==> src/rtl/debug_dump_sequencer_pkg.sv <==
// rtl/debug_dump_sequencer_pkg.sv - shared control codes, header default and FSM state encodings
package debug_dump_sequencer_pkg;

    localparam int WIDTH_WORD_DEFAULT        = 32;
    localparam int CANT_BITS_CONTROL_DEFAULT = 4;
    localparam int WIDTH_BYTE_DEFAULT        = 8;

    // Snapshot store control codes; any value >= 12 clears the store and must never be driven.
    localparam logic [3:0] CTRL_HOLD       = 4'd0;
    localparam logic [3:0] CTRL_CAPTURE    = 4'd1;
    localparam logic [3:0] CTRL_FIRST_WORD = 4'd2;
    localparam logic [3:0] CTRL_LAST_WORD  = 4'd11;

    localparam logic [7:0] HEADER_BYTE_DEFAULT = 8'hA5;

    // Top-level sequencing states; header states only exist when the header feature is built.
    typedef enum logic [3:0] {
        ST_IDLE,
        ST_CAPTURE,
`ifdef DEBUG_DUMP_HEADER_EN
        ST_HDR,
        ST_HDR_WAIT,
`endif
        ST_SELECT,
        ST_WAIT,
        ST_LOAD,
        ST_XFER,
        ST_DONE
    } dump_state_e;

    // Byte serializer states: idle, present a byte, wait for the UART acknowledge.
    typedef enum logic [1:0] {
        SER_IDLE,
        SER_SEND,
        SER_WAIT_TX
    } ser_state_e;

endpackage

==> src/rtl/debug_dump_sequencer_serializer.sv <==
// rtl/debug_dump_sequencer_serializer.sv - word-to-byte serializer with UART start/done handshake
module debug_dump_sequencer_serializer
    import debug_dump_sequencer_pkg::*;
#(
    parameter int WIDTH_WORD = WIDTH_WORD_DEFAULT,
    parameter int WIDTH_BYTE = WIDTH_BYTE_DEFAULT
) (
    input  logic                  clk_i,
    input  logic                  rst_ni,
    input  logic                  load_i,
    input  logic                  single_i,
    input  logic [WIDTH_WORD-1:0] word_i,
    input  logic                  tx_done_i,
    output logic [WIDTH_BYTE-1:0] tx_data_o,
    output logic                  tx_start_o,
    output logic                  last_byte_done_o
);

    localparam int BYTES_PER_WORD = WIDTH_WORD / WIDTH_BYTE;
    localparam int CNT_W          = (BYTES_PER_WORD > 1) ? $clog2(BYTES_PER_WORD) : 1;
    localparam logic [CNT_W-1:0] LAST_CNT = CNT_W'(BYTES_PER_WORD - 1);

    ser_state_e            state_q;
    logic [WIDTH_WORD-1:0] shift_q;
    logic [CNT_W-1:0]      cnt_q;
    logic [WIDTH_BYTE-1:0] tx_data_q;
    logic                  tx_start_q;
    logic                  last_q;

    // Load a word (or a lone byte when single_i starts the count at the last slot), then emit MSByte-first.
    always_ff @(posedge clk_i or negedge rst_ni) begin
        if (!rst_ni) begin
            state_q    <= SER_IDLE;
            shift_q    <= '0;
            cnt_q      <= '0;
            tx_data_q  <= '0;
            tx_start_q <= 1'b0;
            last_q     <= 1'b0;
        end else begin
            tx_start_q <= 1'b0;
            last_q     <= 1'b0;
            case (state_q)
                SER_IDLE: begin
                    if (load_i) begin
                        shift_q <= word_i;
                        cnt_q   <= single_i ? LAST_CNT : '0;
                        state_q <= SER_SEND;
                    end
                end
                SER_SEND: begin
                    tx_data_q  <= shift_q[WIDTH_WORD-1 -: WIDTH_BYTE];
                    tx_start_q <= 1'b1;
                    state_q    <= SER_WAIT_TX;
                end
                SER_WAIT_TX: begin
                    if (tx_done_i) begin
                        shift_q <= shift_q << WIDTH_BYTE;
                        if (cnt_q == LAST_CNT) begin
                            last_q  <= 1'b1;
                            state_q <= SER_IDLE;
                        end else begin
                            cnt_q   <= cnt_q + 1'b1;
                            state_q <= SER_SEND;
                        end
                    end
                end
                default: state_q <= SER_IDLE;
            endcase
        end
    end

    assign tx_data_o        = tx_data_q;
    assign tx_start_o       = tx_start_q;
    assign last_byte_done_o = last_q;

endmodule

==> src/rtl/debug_dump_sequencer.sv <==
// rtl/debug_dump_sequencer.sv - snapshot dump sequencer to UART; optional frame header via DEBUG_DUMP_HEADER_EN
module debug_dump_sequencer
    import debug_dump_sequencer_pkg::*;
#(
    parameter int WIDTH_WORD        = WIDTH_WORD_DEFAULT,
    parameter int CANT_BITS_CONTROL = CANT_BITS_CONTROL_DEFAULT,
    parameter int WIDTH_BYTE        = WIDTH_BYTE_DEFAULT,
    parameter int FIRST_INDEX       = 2,
`ifdef DEBUG_DUMP_HEADER_EN
    parameter logic [WIDTH_BYTE-1:0] HEADER_BYTE = HEADER_BYTE_DEFAULT,
`endif
    parameter int LAST_INDEX        = 11
) (
    input  logic                         i_clock,
    input  logic                         i_soft_reset,
    input  logic                         i_dump_request,
    input  logic [WIDTH_WORD-1:0]        i_dato,
    input  logic                         i_tx_done,
    output logic [CANT_BITS_CONTROL-1:0] o_control,
    output logic [WIDTH_BYTE-1:0]        o_tx_data,
    output logic                         o_tx_start,
    output logic                         o_busy,
    output logic                         o_dump_done
);

    localparam logic [CANT_BITS_CONTROL-1:0] IDX_FIRST = CANT_BITS_CONTROL'(FIRST_INDEX);
    localparam logic [CANT_BITS_CONTROL-1:0] IDX_LAST  = CANT_BITS_CONTROL'(LAST_INDEX);
    localparam logic [CANT_BITS_CONTROL-1:0] C_HOLD    = CANT_BITS_CONTROL'(CTRL_HOLD);
    localparam logic [CANT_BITS_CONTROL-1:0] C_CAPTURE = CANT_BITS_CONTROL'(CTRL_CAPTURE);

    dump_state_e                  state_q;
    logic [CANT_BITS_CONTROL-1:0] control_q;
    logic [CANT_BITS_CONTROL-1:0] index_q;
    logic                         busy_q;
    logic                         done_q;

    logic                  ser_load;
    logic                  ser_single;
    logic [WIDTH_WORD-1:0] ser_word;
    logic                  ser_last;

    // Serializer feed: snapshot word in LOAD, or the lone header byte in HDR.
    always_comb begin
        ser_load   = (state_q == ST_LOAD);
        ser_single = 1'b0;
        ser_word   = i_dato;
`ifdef DEBUG_DUMP_HEADER_EN
        if (state_q == ST_HDR) begin
            ser_load   = 1'b1;
            ser_single = 1'b1;
            ser_word   = {HEADER_BYTE, {(WIDTH_WORD-WIDTH_BYTE){1'b0}}};
        end
`endif
    end

    debug_dump_sequencer_serializer #(
        .WIDTH_WORD (WIDTH_WORD),
        .WIDTH_BYTE (WIDTH_BYTE)
    ) u_serializer (
        .clk_i            (i_clock),
        .rst_ni           (i_soft_reset),
        .load_i           (ser_load),
        .single_i         (ser_single),
        .word_i           (ser_word),
        .tx_done_i        (i_tx_done),
        .tx_data_o        (o_tx_data),
        .tx_start_o       (o_tx_start),
        .last_byte_done_o (ser_last)
    );

    // Dump sequencing; o_control is a non-hold code only on the single cycle a state owns it.
    always_ff @(posedge i_clock or negedge i_soft_reset) begin
        if (!i_soft_reset) begin
            state_q   <= ST_IDLE;
            control_q <= C_HOLD;
            index_q   <= IDX_FIRST;
            busy_q    <= 1'b0;
            done_q    <= 1'b0;
        end else begin
            control_q <= C_HOLD;
            done_q    <= 1'b0;
            case (state_q)
                ST_IDLE: begin
                    if (i_dump_request) begin
                        busy_q    <= 1'b1;
                        control_q <= C_CAPTURE;
                        state_q   <= ST_CAPTURE;
                    end
                end
                ST_CAPTURE: begin
`ifdef DEBUG_DUMP_HEADER_EN
                    state_q   <= ST_HDR;
`else
                    control_q <= index_q;
                    state_q   <= ST_SELECT;
`endif
                end
`ifdef DEBUG_DUMP_HEADER_EN
                ST_HDR: state_q <= ST_HDR_WAIT;
                ST_HDR_WAIT: begin
                    if (ser_last) begin
                        control_q <= index_q;
                        state_q   <= ST_SELECT;
                    end
                end
`endif
                ST_SELECT: state_q <= ST_WAIT;
                ST_WAIT:   state_q <= ST_LOAD;
                ST_LOAD:   state_q <= ST_XFER;
                ST_XFER: begin
                    if (ser_last) begin
                        if (index_q < IDX_LAST) begin
                            index_q   <= index_q + 1'b1;
                            control_q <= index_q + 1'b1;
                            state_q   <= ST_SELECT;
                        end else begin
                            done_q  <= 1'b1;
                            state_q <= ST_DONE;
                        end
                    end
                end
                ST_DONE: begin
                    busy_q  <= 1'b0;
                    index_q <= IDX_FIRST;
                    state_q <= ST_IDLE;
                end
                default: state_q <= ST_IDLE;
            endcase
        end
    end

    assign o_control   = control_q;
    assign o_busy      = busy_q;
    assign o_dump_done = done_q;

endmodule

==> config.mk <==
export PLATFORM = asap7
export DESIGN_NAME = debug_dump_sequencer
export DESIGN_NICKNAME = d
export VERILOG_FILES = /design/src/rtl/debug_dump_sequencer_pkg.sv /design/src/rtl/debug_dump_sequencer_serializer.sv /design/src/rtl/debug_dump_sequencer.sv
export SDC_FILE = /design/constraint.sdc
export NUM_CORES = 1
export LEC_CHECK = 0
export ABC_AREA = 1
export BUFFER_PORTS_ARGS = -buffer_cell BUFx2_ASAP7_75t_R
export CAP_MARGIN = 20
export CORE_ASPECT_RATIO = 1.25
export CORE_MARGIN = 1
export CORE_UTILIZATION = 59
export CORNER = TC
export CTS_CLUSTER_SIZE = 28
export DETAILED_ROUTE_END_ITERATION = 12
export PLACE_DENSITY = 0.82
export SYNTH_ARGS = -nofsm -noshare
export SYNTH_HDL_FRONTEND = slang
export SYNTH_SLANG_ARGS = --single-unit
==> constraint.sdc <==
# times in ps, capacitances in fF
create_clock -name i_clock -period 345 [get_ports i_clock]
set_clock_uncertainty 10 [all_clocks]
set_input_delay 0 -clock i_clock [delete_from_list [all_inputs] [get_ports i_clock]]
set_output_delay 0 -clock i_clock [all_outputs]
set_load 2 [all_outputs]
# After elaboration in Yosys (flattened, before gate mapping)
# Index checks and enable logic that the tools add are counted.
[word_totals]
input_bits = 36
register_bits = 60
wordCells = 71
output_inout_bits = 15
[classes]
n_reduce_logical = 11
n_eq_ne = 15
muxes = 31
n_lt_le_gt_ge = 1
addsub = 2
[op_table]
columns = ["cell", "n"]
rows = [
  ["$mux 32", 2],
  ["$pmux 32 s2", 1],
  ["$mux 4", 6],
  ["$pmux 4 s6", 1],
  ["$eq 4x3->1 const B", 3],
  ["$pmux 4 s3", 1],
  ["$mux 1", 10],
  ["$mux 2", 5],
  ["$ne 2x2->1 const B", 5],
  ["$eq 4x2->1 const B", 2],
  ["$pmux 4 s2", 1],
  ["$pmux 2 s3", 1],
  ["$reduce_and 2->1", 3],
  ["$reduce_and 3->1", 2],
  ["$reduce_bool 2->1", 3],
  ["$add 4x1->4 const B", 1],
  ["$eq 2x2->1 const B", 2],
  ["$eq 4x1->1 const B", 1],
  ["$logic_not 4->1", 1],
  ["$lt 4x4->1 const B", 1],
  ["$pmux 2 s2", 1],
  ["$reduce_and 4->1", 1],
  ["$mux 3", 1],
  ["$add 2x1->2 const B", 1],
  ["4 further kinds", 4],
]

# Logic depth before layout (Yosys ltp)
# Gate-level depths: netlist of run 1.
[depth]
ltp_word = 4
ltp_mapped = 8
depth_no_buf = 7

# By module
# Synthesis of run 1 repeated with hierarchy kept, for this count alone.
[hier_totals]
cells_unflattened = 322
hier_area_um2 = 48.974
[modules_own_cells]
columns = ["mod", "seq_area_each_um2", "n_inst", "area_each_um2", "cells_each"]
rows = [
  ["debug_dump_sequencer_serializer", 17.438, 1, 36.188, 234],
  ["debug_dump_sequencer", 4.928, 1, 12.787, 88],
]

# Least setup slack after synthesis of run 1
# No wires, ideal clock.
[synth_path]
path_type = "register to register"
startpoint = "register u_serializer.state_q[0]"
endpoint = "register u_serializer.shift_q[14]"
required_time_ps = 312.8
setup_slack_ps = 72.4
n_path_buf = 2
setup_time_ps = 22.2
stages_incl_launch_ff = 8
arrival_ps = 240.4
synth_period_minus_slack_ps = 272.6
cell_sequence = "DFFASRHQNx1 NAND2x2 OR3x1 BUFx6f NAND2x2 BUFx12f NAND2x2 NAND2x2"
[synth_between]
elab_chain_cells = 3
elab_cells_between_ends = 7
cone_classes = "eq/ne (3); mux (1); reduce/logical (3)"
[synth_lines]
columns = ["element", "line_no", "rtl"]
rows = [
  ["start, declared", "debug_dump_sequencer_serializer.sv:23", "ser_state_e state_q;"],
  ["start signal, assigned", "debug_dump_sequencer_serializer.sv:33", "state_q <= SER_IDLE;"],
  ["start signal, assigned", "debug_dump_sequencer_serializer.sv:47", "state_q <= SER_SEND;"],
  ["start signal, assigned", "debug_dump_sequencer_serializer.sv:53", "state_q <= SER_WAIT_TX;"],
  ["$eq 2x2->1 or $logic_not 2->1 (tied branches)", "debug_dump_sequencer_serializer.sv:42", "case (state_q)"],
  ["$ne 2x2->1 (no source line) or $reduce_bool 2->1 (tied branches)", "--", ""],
  ["$reduce_and 3->1 (no source line)", "--", ""],
  ["end signal, assigned", "debug_dump_sequencer_serializer.sv:45", "shift_q <= word_i;"],
  ["end signal, assigned", "debug_dump_sequencer_serializer.sv:57", "shift_q <= shift_q << WIDTH_BYTE;"],
  ["end, declared", "debug_dump_sequencer_serializer.sv:24", "logic [WIDTH_WORD-1:0] shift_q;"],
]
# Parallel ways exist; a longest one is shown, timed or not.
# A chain may end at the register's enable or synchronous reset.

# Worst setup path after layout of run 1
[layout_path]
startpoint = "register u_serializer.state_q[0]"
endpoint = "register u_serializer.shift_q[29]"
# The elaborated chain is that of the path after synthesis.

==> results of run 1 <==
[worst min-delay path by stage]
stage	from	to	cells after the start
after floorplan	i_soft_reset	index_q[1]	0
after global placement	i_tx_done	u_serializer.last_byte_done_o	3
after detailed placement	i_tx_done	u_serializer.last_byte_done_o	3
after CTS	i_dato[13]	u_serializer.shift_q[13]	6
after global routing	i_dato[22]	u_serializer.shift_q[22]	6
final	i_dato[17]	u_serializer.shift_q[17]	6
[sequential cells by signal, indices dropped and copies added, names as in the netlist]
| register | cells |
|---|---|
| o_dump_done | 1 |
| o_control | 4 |
| u_serializer.cnt_q | 2 |
| u_serializer.tx_start_o | 1 |
| u_serializer.shift_q | 32 |
| state_q | 3 |
| u_serializer.last_byte_done_o | 1 |
| o_busy | 1 |
| u_serializer.tx_data_o | 8 |
| index_q | 4 |
| u_serializer.state_q | 2 |
[synth_stat cells]
master | instances | area share, %
AND2x2 | 3 | 0.50
AND2x4 | 1 | 0.28
AND3x1 | 1 | 0.17
AND4x1 | 1 | 0.20
AO21x1 | 35 | 5.9
AOI21x1 | 5 | 1.1
BUFx12f | 2 | 1.0
BUFx2 | 10 | 1.4
BUFx3 | 4 | 0.67
BUFx6f | 2 | 0.56
DFFASRHQNx1 | 59 | 43
INVx1 | 63 | 5.3
INVx2 | 2 | 0.22
NAND2x1 | 22 | 3.7
NAND2x2 | 46 | 13
NAND3x1 | 25 | 7.7
NOR2x1 | 43 | 7.2
NOR3x1 | 3 | 0.93
OAI21x1 | 19 | 4.3
OR3x1 | 2 | 0.34
OR4x1 | 8 | 1.6
TIEHIx1 | 1 | 0.084
XNOR2x2 | 1 | 0.31
XOR2x2 | 2 | 0.62
[stage by stage]
step	utilization (%)	instance area, sq um	hold slack [ps]
after floorplan	-	54.5	-36.7
final	79.9	68.6	4.32
after detailed placement	69.0	59.3	24.6
after global routing	79.9	68.6	0.191
after CTS	78.7	67.5	0.0487
after global placement	69.0	59.3	24.5
[layout by cell type, fill, tap and decap left out, drive strengths merged]
cell type	instances
BUF	179
NAND2	68
INV	65
DFFASRHQN	59
TIEHI	59
NOR2	43
AO21	35
NAND3	25
OAI21	19
OR4	8
AOI21	5
AND2	4
NOR3	3
XOR2	2
OR3	2
AND3	1
XNOR2	1
AND4	1
[metal layers]
metal	vias up	share of wire (%)	global-route usage (%)
M6	0	0	0
M3	205	56	22.0
M4	48	7.8	2.84
M5	0	5.1	4.72
M7	-	0	0
M2	2079	31	19.2
M1	1477	-	-
[power breakdown]
part           leakage (nW)  switching, W  internal (W)  total (W)
clock                  2.01     0.0000716     0.0000818   0.000153
combinational          33.9      0.000345      0.000226   0.000571
sequential             9.57     0.0000660      0.000294   0.000360
[final cells by class]
| cell class | instances | area, sq um | share of cell area (%) |
|---|---|---|---|
| Clock buffer | 15 | 1.66 | 2.42 |
| Inverter | 65 | 2.87 | 4.18 |
| Multi-Input combinational cell | 217 | 24.8 | 36.2 |
| Sequential cell | 59 | 22.4 | 32.6 |
| Tap cell | 76 | 2.22 | 3.23 |
| Tie cell | 59 | 2.58 | 3.76 |
| Timing Repair Buffer | 164 | 12.1 | 17.7 |
[logic make-up (layout without fill, tap and decap cells)]
family | Yosys count | in the layout | share of synthesized area, %
other cells | 1 | 59 | 0.0841
buf+inv | 83 | 244 | 9.17
simple gates | 155 | 155 | 35.5
xor+xnor | 3 | 3 | 0.925
flops | 59 | 59 | 43.0
compound gates | 59 | 59 | 11.3
[worst max-delay path: stages, from the launching register on]
cell and delay [ps]:
DFFASRHQNx1 85, NAND2x2 26, BUFx3 77, NOR2x1 26, AO21x1 26, BUFx2 22
NAND2x2 14, NAND2x2 10
[timing repair]
action / CTS / global route
hold endpoints to repair: 76 / 15
hold buffers: 91 / 15
setup endpoints to repair: 0 / 0
==> flow_summary.yaml, run 1 <==
floorplan:
  row_count: 38
  dieArea_sq_um: 130
  core_sq_um: 85.9
  die_h_microns: 12.5
  io_pins: 51
  die_x_microns: 10.4
  initial_core_util_pct: 60.5
final_layout:
  diodes: 0
  fin_nets: 611
  synthToLayoutAreaGrowth_pct: 32.0
  filler_cell_count: 388
  final_cells: 655
  drive_above_1_share_pct: 40.4
run_status:
  outcome: "completed"
cts:
  cts_buffers: 9
  cts_max_level: 3
  cts_root_buf: "BUFx2"
  cts.path.max_buffers: 2
  cts-resized-gates: 0
  cts_setup_buffers: 0
  clk_pin_slew_worst_paths_ps: 31
  cts.sinks: 59
  clk_latency_ps: 63
  cts_tree: "built"
worst_setup_path:
  critPathRequiredTime_ps: 394
  critPathCaptureType: "register"
  r2r_cells: 7
  critical_path.startpoint: "u_serializer.state_q[0]"
  arrival_ps: 361
  start_kind: "register"
  r2r_end: "u_serializer.shift_q[29]"
  r2r_setup_slack_ps: 33
  critPathMaxFanout: 49
  worstSetupPathType: "register to register"
  crit_path_end: "u_serializer.shift_q[29]"
  reg2reg_from: "u_serializer.state_q[0]"
placed_design:
  pre_cts_ws_ps: 45.1
  port_buffers: 50
  dp_hpwl_microns: 612
  place.gp.congestion: 0.531
  numPlacedInstances: 534
global_route:
  track_usage_pct: 10.0
  grt_pass1_vias: 3716
  grt_max_degree: 50
  gr-total-overflow: 0
  grt_pass1_wl_microns: 1660
drt:
  wl_m2_microns: 314
  drtPass1Iterations: 4
  drcViolationCount: 0
  vias: 3809
  wire_per_inst_microns: 1.55
  wl_microns: 1010
  final_antenna_net_count: 0
  wl_m3_microns: 565
  drt_iter0_drc: 37
  vias_per_cell: 5.82
  wl_m4_microns: 79
yosys:
  yosysUniqueCellTypes: 24
  syn_avg_cell_area_sq_um: 0.144
  ys_seq_elements: 59
  ys_seq_area_share_pct: 43.0
  syn_inst: 360
  synth_area_sq_um: 52.0
  yosysWarningCount: 1
sta:
  slew_headroom_pct: 48.7
  rsz0062_at_grt: "no"
  hold_violations: 0
  finalMaxSlewViolations: 0
  setup_slack_ps: 32.9
  min_period_over_period_pct: 90.5
  setup_viol: 0
  min_period_ps: 312
  worst_pin_slew_ps: 164
  finalSetupTns_ps: 0
  fmax_mhz: 3200
power:
  vdd_ir_drop_max_v: 0.00601
  powerDensity_nw_per_um2: 15800
  power_leakage_nw: 45.5
  power.total_w: 0.00108
hold_path:
  min_path_type: "input pin to register"
job:
  cap_violations: 0
Power figures use the tool's default switching activity.
==> run 2, diff against run 1 <==
Settings changed: HOLD_SLACK_MARGIN set to 8.0, PLACE_DENSITY 0.82 to not set, PLACE_DENSITY_LB_ADDON set to 0.12.
==> run 2 against run 1 <==
Register-to-register slack improved by 2 ps. Clock power decreased by 10%. Global-route usage about the same. Critical endpoint is now u_serializer.shift_q[9]. Largest cell class unchanged. Largest power group unchanged.
==> flow_summary.yaml, run 2 (synthesized netlist as in run 1, its figures left out) <==
final_layout:
  design_area_sq_um: 69.6
  drive_above_1_share_pct: 41.9
  synthToLayoutAreaGrowth_pct: 33.8
  post-route-util_pct: 81.0
  fin_nets: 625
  final_cell_mix: "180 x BUFx2, 63 x INVx1, 59 x DFFASRHQNx1, 59 x TIEHIx1, 46 x NAND2x2"
  largest_register: "u_serializer.shift_q"
  largest_register_ffs: 32
  filler_cell_count: 391
  final_common_cell: "BUFx2"
  diodes: 0
global_route:
  track_usage_pct: 10.0
  grt_pass1_wl_microns: 1680
  grt_pass1_vias: 3761
  gr-total-overflow: 0
  grt_max_degree: 50
floorplan:
  initial_core_util_pct: 60.5
  core_sq_um: 85.9
  row_count: 38
  die_x_microns: 10.4
  io_pins: 51
  dieArea_sq_um: 130
  die_h_microns: 12.5
worst_setup_path:
  critPathRequiredTime_ps: 379
  critPathMaxFanout: 33
  crit_path_end: "u_serializer.shift_q[9]"
  r2r_cells: 6
  worstSetupPathType: "register to register"
  r2r_end: "u_serializer.shift_q[9]"
  r2r_setup_slack_ps: 35
  reg2reg_from: "u_serializer.state_q[0]"
  arrival_ps: 344
  start_kind: "register"
  critPathCaptureType: "register"
  critical_path.startpoint: "u_serializer.state_q[0]"
drt:
  vias_per_cell: 5.55
  wl_microns: 979
  drtPass1Iterations: 3
  drcViolationCount: 0
  wl_m2_microns: 333
  wl_m4_microns: 65
  drt_iter0_drc: 69
  vias: 3721
  wire_per_inst_microns: 1.46
  final_antenna_net_count: 0
  wl_m3_microns: 547
placed_design:
  port_buffers: 50
  dp_hpwl_microns: 600
  place_area_sq_um: 59.3
  pre_cts_ws_ps: 46.5
  place.gp.congestion: 0.504
cts:
  cts.path.max_buffers: 2
  cts_root_buf: "BUFx2"
  cts_hold_buf: 112
  cts-resized-gates: 0
  cts_tree: "built"
  cts_setup_buffers: 0
  clk_pin_slew_worst_paths_ps: 33
  cts_max_level: 3
  clk_latency_ps: 63
  cts_buffers: 9
  cts.sinks: 59
power:
  vdd_ir_drop_max_v: 0.00609
  powerDensity_nw_per_um2: 15700
  power_leakage_nw: 46.8
run_status:
  outcome: "completed"
sta:
  fmax_mhz: 3230
  min_period_ps: 310
  hold_violations: 0
  min_period_over_period_pct: 89.8
  setup_slack_ps: 35.1
  finalMaxSlewViolations: 0
  finalSetupTns_ps: 0
  slew_headroom_pct: 46.7
  rsz0062_at_grt: "no"
  worst_pin_slew_ps: 171
  setup_viol: 0
hold_path:
  min_path_type: "input pin to register"
  hold-path-cell-count: 7
job:
  cap_violations: 0
-- run 2: changes by cell type in the layout (fill, tap and decap cells not counted), sizes merged --
cell  change
BUF      +10
INV       +5
-- run 2: final cells by class --
class	instances	area, sq um	share of cell area, %
Sequential cell	59	22.4	32.1
Tie cell	59	2.58	3.71
Inverter	65	2.87	4.13
Clock buffer	11	1.06	1.53
Multi-Input combinational cell	217	24.8	35.7
Tap cell	76	2.22	3.19
Clock inverter	5	0.408	0.587
Timing Repair Buffer	178	13.3	19.0
-- run 2: per-stage QoR --
stage / instances / hold slack [ps] / total power [W]
after floorplan: 418 / -36.7 / 0.000861
after global placement: 533 / 5.71 / 0.000896
after detailed placement: 533 / 5.79 / 0.000905
after CTS: 661 / -33.1 / 0.00108
after global routing: 670 / 8.46 / 0.00113
final: 670 / 13.1 / 0.00109
-- run 2: how the worst min path moves through the flow --
stage	startpoint	end	slack (ps)
2_1_floorplan	i_soft_reset	index_q[1]	-37
3_5_place_dp	i_soft_reset	u_serializer.tx_data_o[3]	6
3_3_place_gp	i_soft_reset	u_serializer.tx_start_o	6
6_report	i_dato[10]	u_serializer.shift_q[10]	13
5_1_grt	i_dato[31]	u_serializer.shift_q[31]	8
4_1_cts	i_dato[23]	u_serializer.shift_q[23]	-33
-- run 2: where the power goes --
part / leakage, nW / switching (W) / internal (W)
combinational: 35.6 / 0.000350 / 0.000245
sequential: 9.57 / 0.0000658 / 0.000294
clock: 1.69 / 0.0000806 / 0.0000566
total: 46.8 / 0.000496 / 0.000596
-- run 2: worst max-delay path, cell delays in order, from the launching register on --
cell and delay (ps):
DFFASRHQNx1 85, NAND2x2 27, OR3x1 44, NAND2x2 15, BUFx6f 45, NAND2x1 23, NAND2x1 16
-- run 2: layer usage --
layer,up-vias,track usage [%],part of all wire (%)
M7,-,0,0
M6,0,0,0
M5,0,3.90,3.4
M4,39,2.04,6.6
M3,179,21.9,56
M2,1997,21.0,34
M1,1506,-,-
==> run 3, diff against run 2 <==
Settings changed: CORE_UTILIZATION 59 to 58, GPL_TIMING_DRIVEN set to 0, SYNTH_HIERARCHICAL set to 1, SYNTH_MINIMUM_KEEP_SIZE set to 0.
Clock period 345 ps to 330 ps, I/O delays scaled along.
==> run 3 against run 2 <==
Register-to-register slack got worse by 26 ps. Global-route usage shrank 0.14 points. Sequential share of layout area down 0.92 points. Via count increased by 12%. Synthesized area down 5.8%. Sequential cell count stayed put. Critical path type unchanged. Largest cell class is now registers.
==> flow_summary.yaml, run 3 <==
cts:
  cts_max_level: 3
  cts.path.max_buffers: 2
  cts_setup_buffers: 0
  cts_root_buf: "BUFx2"
  cts_buffers: 9
  cts.sinks: 59
  clk_pin_slew_worst_paths_ps: 30
  cts_tree: "built"
  clk_latency_ps: 65
yosys:
  synth_flop_cell: "DFFASRHQNx1"
  ys_seq_elements: 59
  synth.most_common_cell: "DFFASRHQNx1"
  yosysUniqueCellTypes: 29
  synth_area_sq_um: 49.0
  synth_comb_area_leader: "compound AO/OA/AOI/OAI gates"
  synth-simple-area-share_pct: 18.0
  synth_fa_ha_area_share_pct: 0
  synth_common_cells: "59 x DFFASRHQNx1, 41 x AOI21x1, 36 x NAND2x1"
  yosysWarningCount: 33
  syn_avg_cell_area_sq_um: 0.152
  yosysTopAreaCellShare_pct: 45.7
  synth_compound_area_share_pct: 26.3
  synthArstFlopShare_pct: 100
  synth_xor_area_share_pct: 1.31
  ys_seq_area_share_pct: 45.7
  netlist_top_cells_area: "DFFASRHQNx1 46%, AOI21x1 9.8%, OAI21x1 8.1%, OA21x2 6.5%, NAND2x1 6.4%"
  yosysTopAreaCell: "DFFASRHQNx1"
  syn_inst: 322
worst_setup_path:
  cpPeakStageDelay_ps: 63
  crit_family: "buffers and inverters"
  crit_chain: "BUFx4f -> INVx3 -> AND3x1 -> NOR2x1 -> BUFx2 -> OA21x2 -> AOI21x1 -> BUFx2"
  r2r_end: "u_serializer/shift_q[2]"
  reg2reg_from: "state_q[2]"
  start_kind: "register"
  r2r_cells: 8
  critPathRequiredTime_ps: 369
  critical_path_buf_inv_count: 4
  critPathCaptureType: "register"
  crit_top_cell: "BUFx2"
  crit_path_end: "u_serializer/shift_q[2]"
  critical_path.startpoint: "state_q[2]"
  critPathSlowestCell: "DFFASRHQNx1"
  cp_num_cells: 8
  worstSetupPathType: "register to register"
  arrival_ps: 360
  critPathMaxFanout: 10
  r2r_setup_slack_ps: 9
final_layout:
  synthToLayoutAreaGrowth_pct: 46.2
  largest_register: "u_serializer/shift_q"
  design_area_sq_um: 71.6
  multi_input_area_sq_um: 22.3
  largest_register_ffs: 32
  regArea_sq_um: 22.4
  fin_nets: 651
  filler_cell_count: 282
  diodes: 0
  drive_above_1_share_pct: 51.4
  post-route-util_pct: 87.9
  final_cells: 693
  final_common_cell: "BUFx2"
  final_cell_mix: "244 x BUFx2, 59 x DFFASRHQNx1, 59 x TIEHIx1, 41 x AOI21x1, 36 x NAND2x1"
sta:
  finalMaxSlewViolations: 0
  slew_headroom_pct: 71.2
  min_period_over_period_pct: 97.2
  worst_pin_slew_ps: 92.2
  fmax_mhz: 3120
  setup_viol: 0
  hold_violations: 0
  whs_ps: 13.2
  min_period_ps: 321
  finalSetupTns_ps: 0
  rsz0062_at_grt: "no"
job:
  cap_violations: 0
floorplan:
  core_sq_um: 81.5
  die_x_microns: 10.2
  dieArea_sq_um: 125
  die_h_microns: 12.3
  io_pins: 51
  initial_core_util_pct: 60.1
  row_count: 37
placed_design:
  dp_hpwl_microns: 588
  place.gp.congestion: 0.533
  place_area_sq_um: 57.3
  port_buffers: 50
  numPlacedInstances: 503
run_status:
  outcome: "completed"
global_route:
  grt_pass1_vias: 3609
  track_usage_pct: 9.89
  gr-total-overflow: 0
  grt_pass1_wl_microns: 1560
  grt_max_degree: 60
drt:
  vias: 4175
  drcViolationCount: 0
  drtPass1Iterations: 4
  wl_microns: 1220
  final_antenna_net_count: 0
  vias_per_cell: 6.02
  wire_per_inst_microns: 1.76
  drt_iter0_drc: 111
power:
  power.switching_w: 0.000616
  p_comb_share_pct: 60.9
  swShare_pct: 42.5
  clkPwrFrac_pct: 10.3
  powerDensity_nw_per_um2: 20300
  p_int_w: 0.000835
  vdd_ir_drop_max_v: 0.00560
  power_leakage_nw: 51.9
  pwr-share-seq_pct: 28.8
hold_path:
  min_path_type: "input pin to register"
run 3: worst register-to-register path, delay by kind of cell (launching register included):
kind,cells,stage delay [ps]
buffers and inverters,4,113
AND/OR/NAND/NOR,2,70
AO/OA/AOI/OAI,2,52
flip-flops,1,63
run 3: cells by family after synthesis:
family	count (synthesis)
flops	59
xor+xnor	4
compound gates	117
other cells	3
simple gates	82
buf+inv	57
run 3: power groups by stage:
stage / clock network, W / registers [W] / logic (W)
3_5_place_dp: 0 / 0.000420 / 0.000678
5_1_grt: 0.000155 / 0.000421 / 0.000914
3_3_place_gp: 0 / 0.000417 / 0.000670
4_1_cts: 0.000147 / 0.000412 / 0.000806
2_1_floorplan: 0 / 0.000412 / 0.000593
6_report: 0.000150 / 0.000417 / 0.000883
run 3: worst min path at each step:
stage / startpoint / endpoint / slack [ps] / cells past startpoint
global placement: i_dato[5] / u_serializer/shift_q[5] / 14 / 3
global route: i_dato[22] / u_serializer/shift_q[22] / 10 / 7
CTS: i_dato[29] / u_serializer/shift_q[29] / -57 / 3
detailed placement: i_dato[5] / u_serializer/shift_q[5] / 14 / 3
floorplan: i_soft_reset / index_q[1] / -37 / 0
finish: i_dato[31] / u_serializer/shift_q[31] / 13 / 7
run 3: what timing repair did:
| action | CTS | global route |
|---|---|---|
| hold endpoints to repair | 99 | 93 |
| hold buffers | 107 | 68 |
| resized for setup | 0 | 0 |
run 3: through the flow:
step | setup WS [ps] | total power [W]
final | 9.11 | 0.00145
after global routing | 2.74 | 0.00149
after CTS | 16.1 | 0.00137
after detailed placement | 33.4 | 0.00110
after global placement | 36.6 | 0.00109
after floorplan | 53.5 | 0.00101
run 3: area by class of cell:
type,count,area share [%]
timing repair buffer,225,23.0
clock inverter,3,0.305
inverter,38,2.54
buffer,19,3.28
clock buffer,12,1.77
sequential,59,31.2
tap,74,3.01
tie,60,3.66
multi-input combinational,203,31.1
run 3: layer usage:
metal  track usage [%]  wire length [microns]
M7                   0                      0
M6                   0                      0
M5                3.74                     68
M4                3.54                    133
M3                22.1                    677
M2                18.8                    338
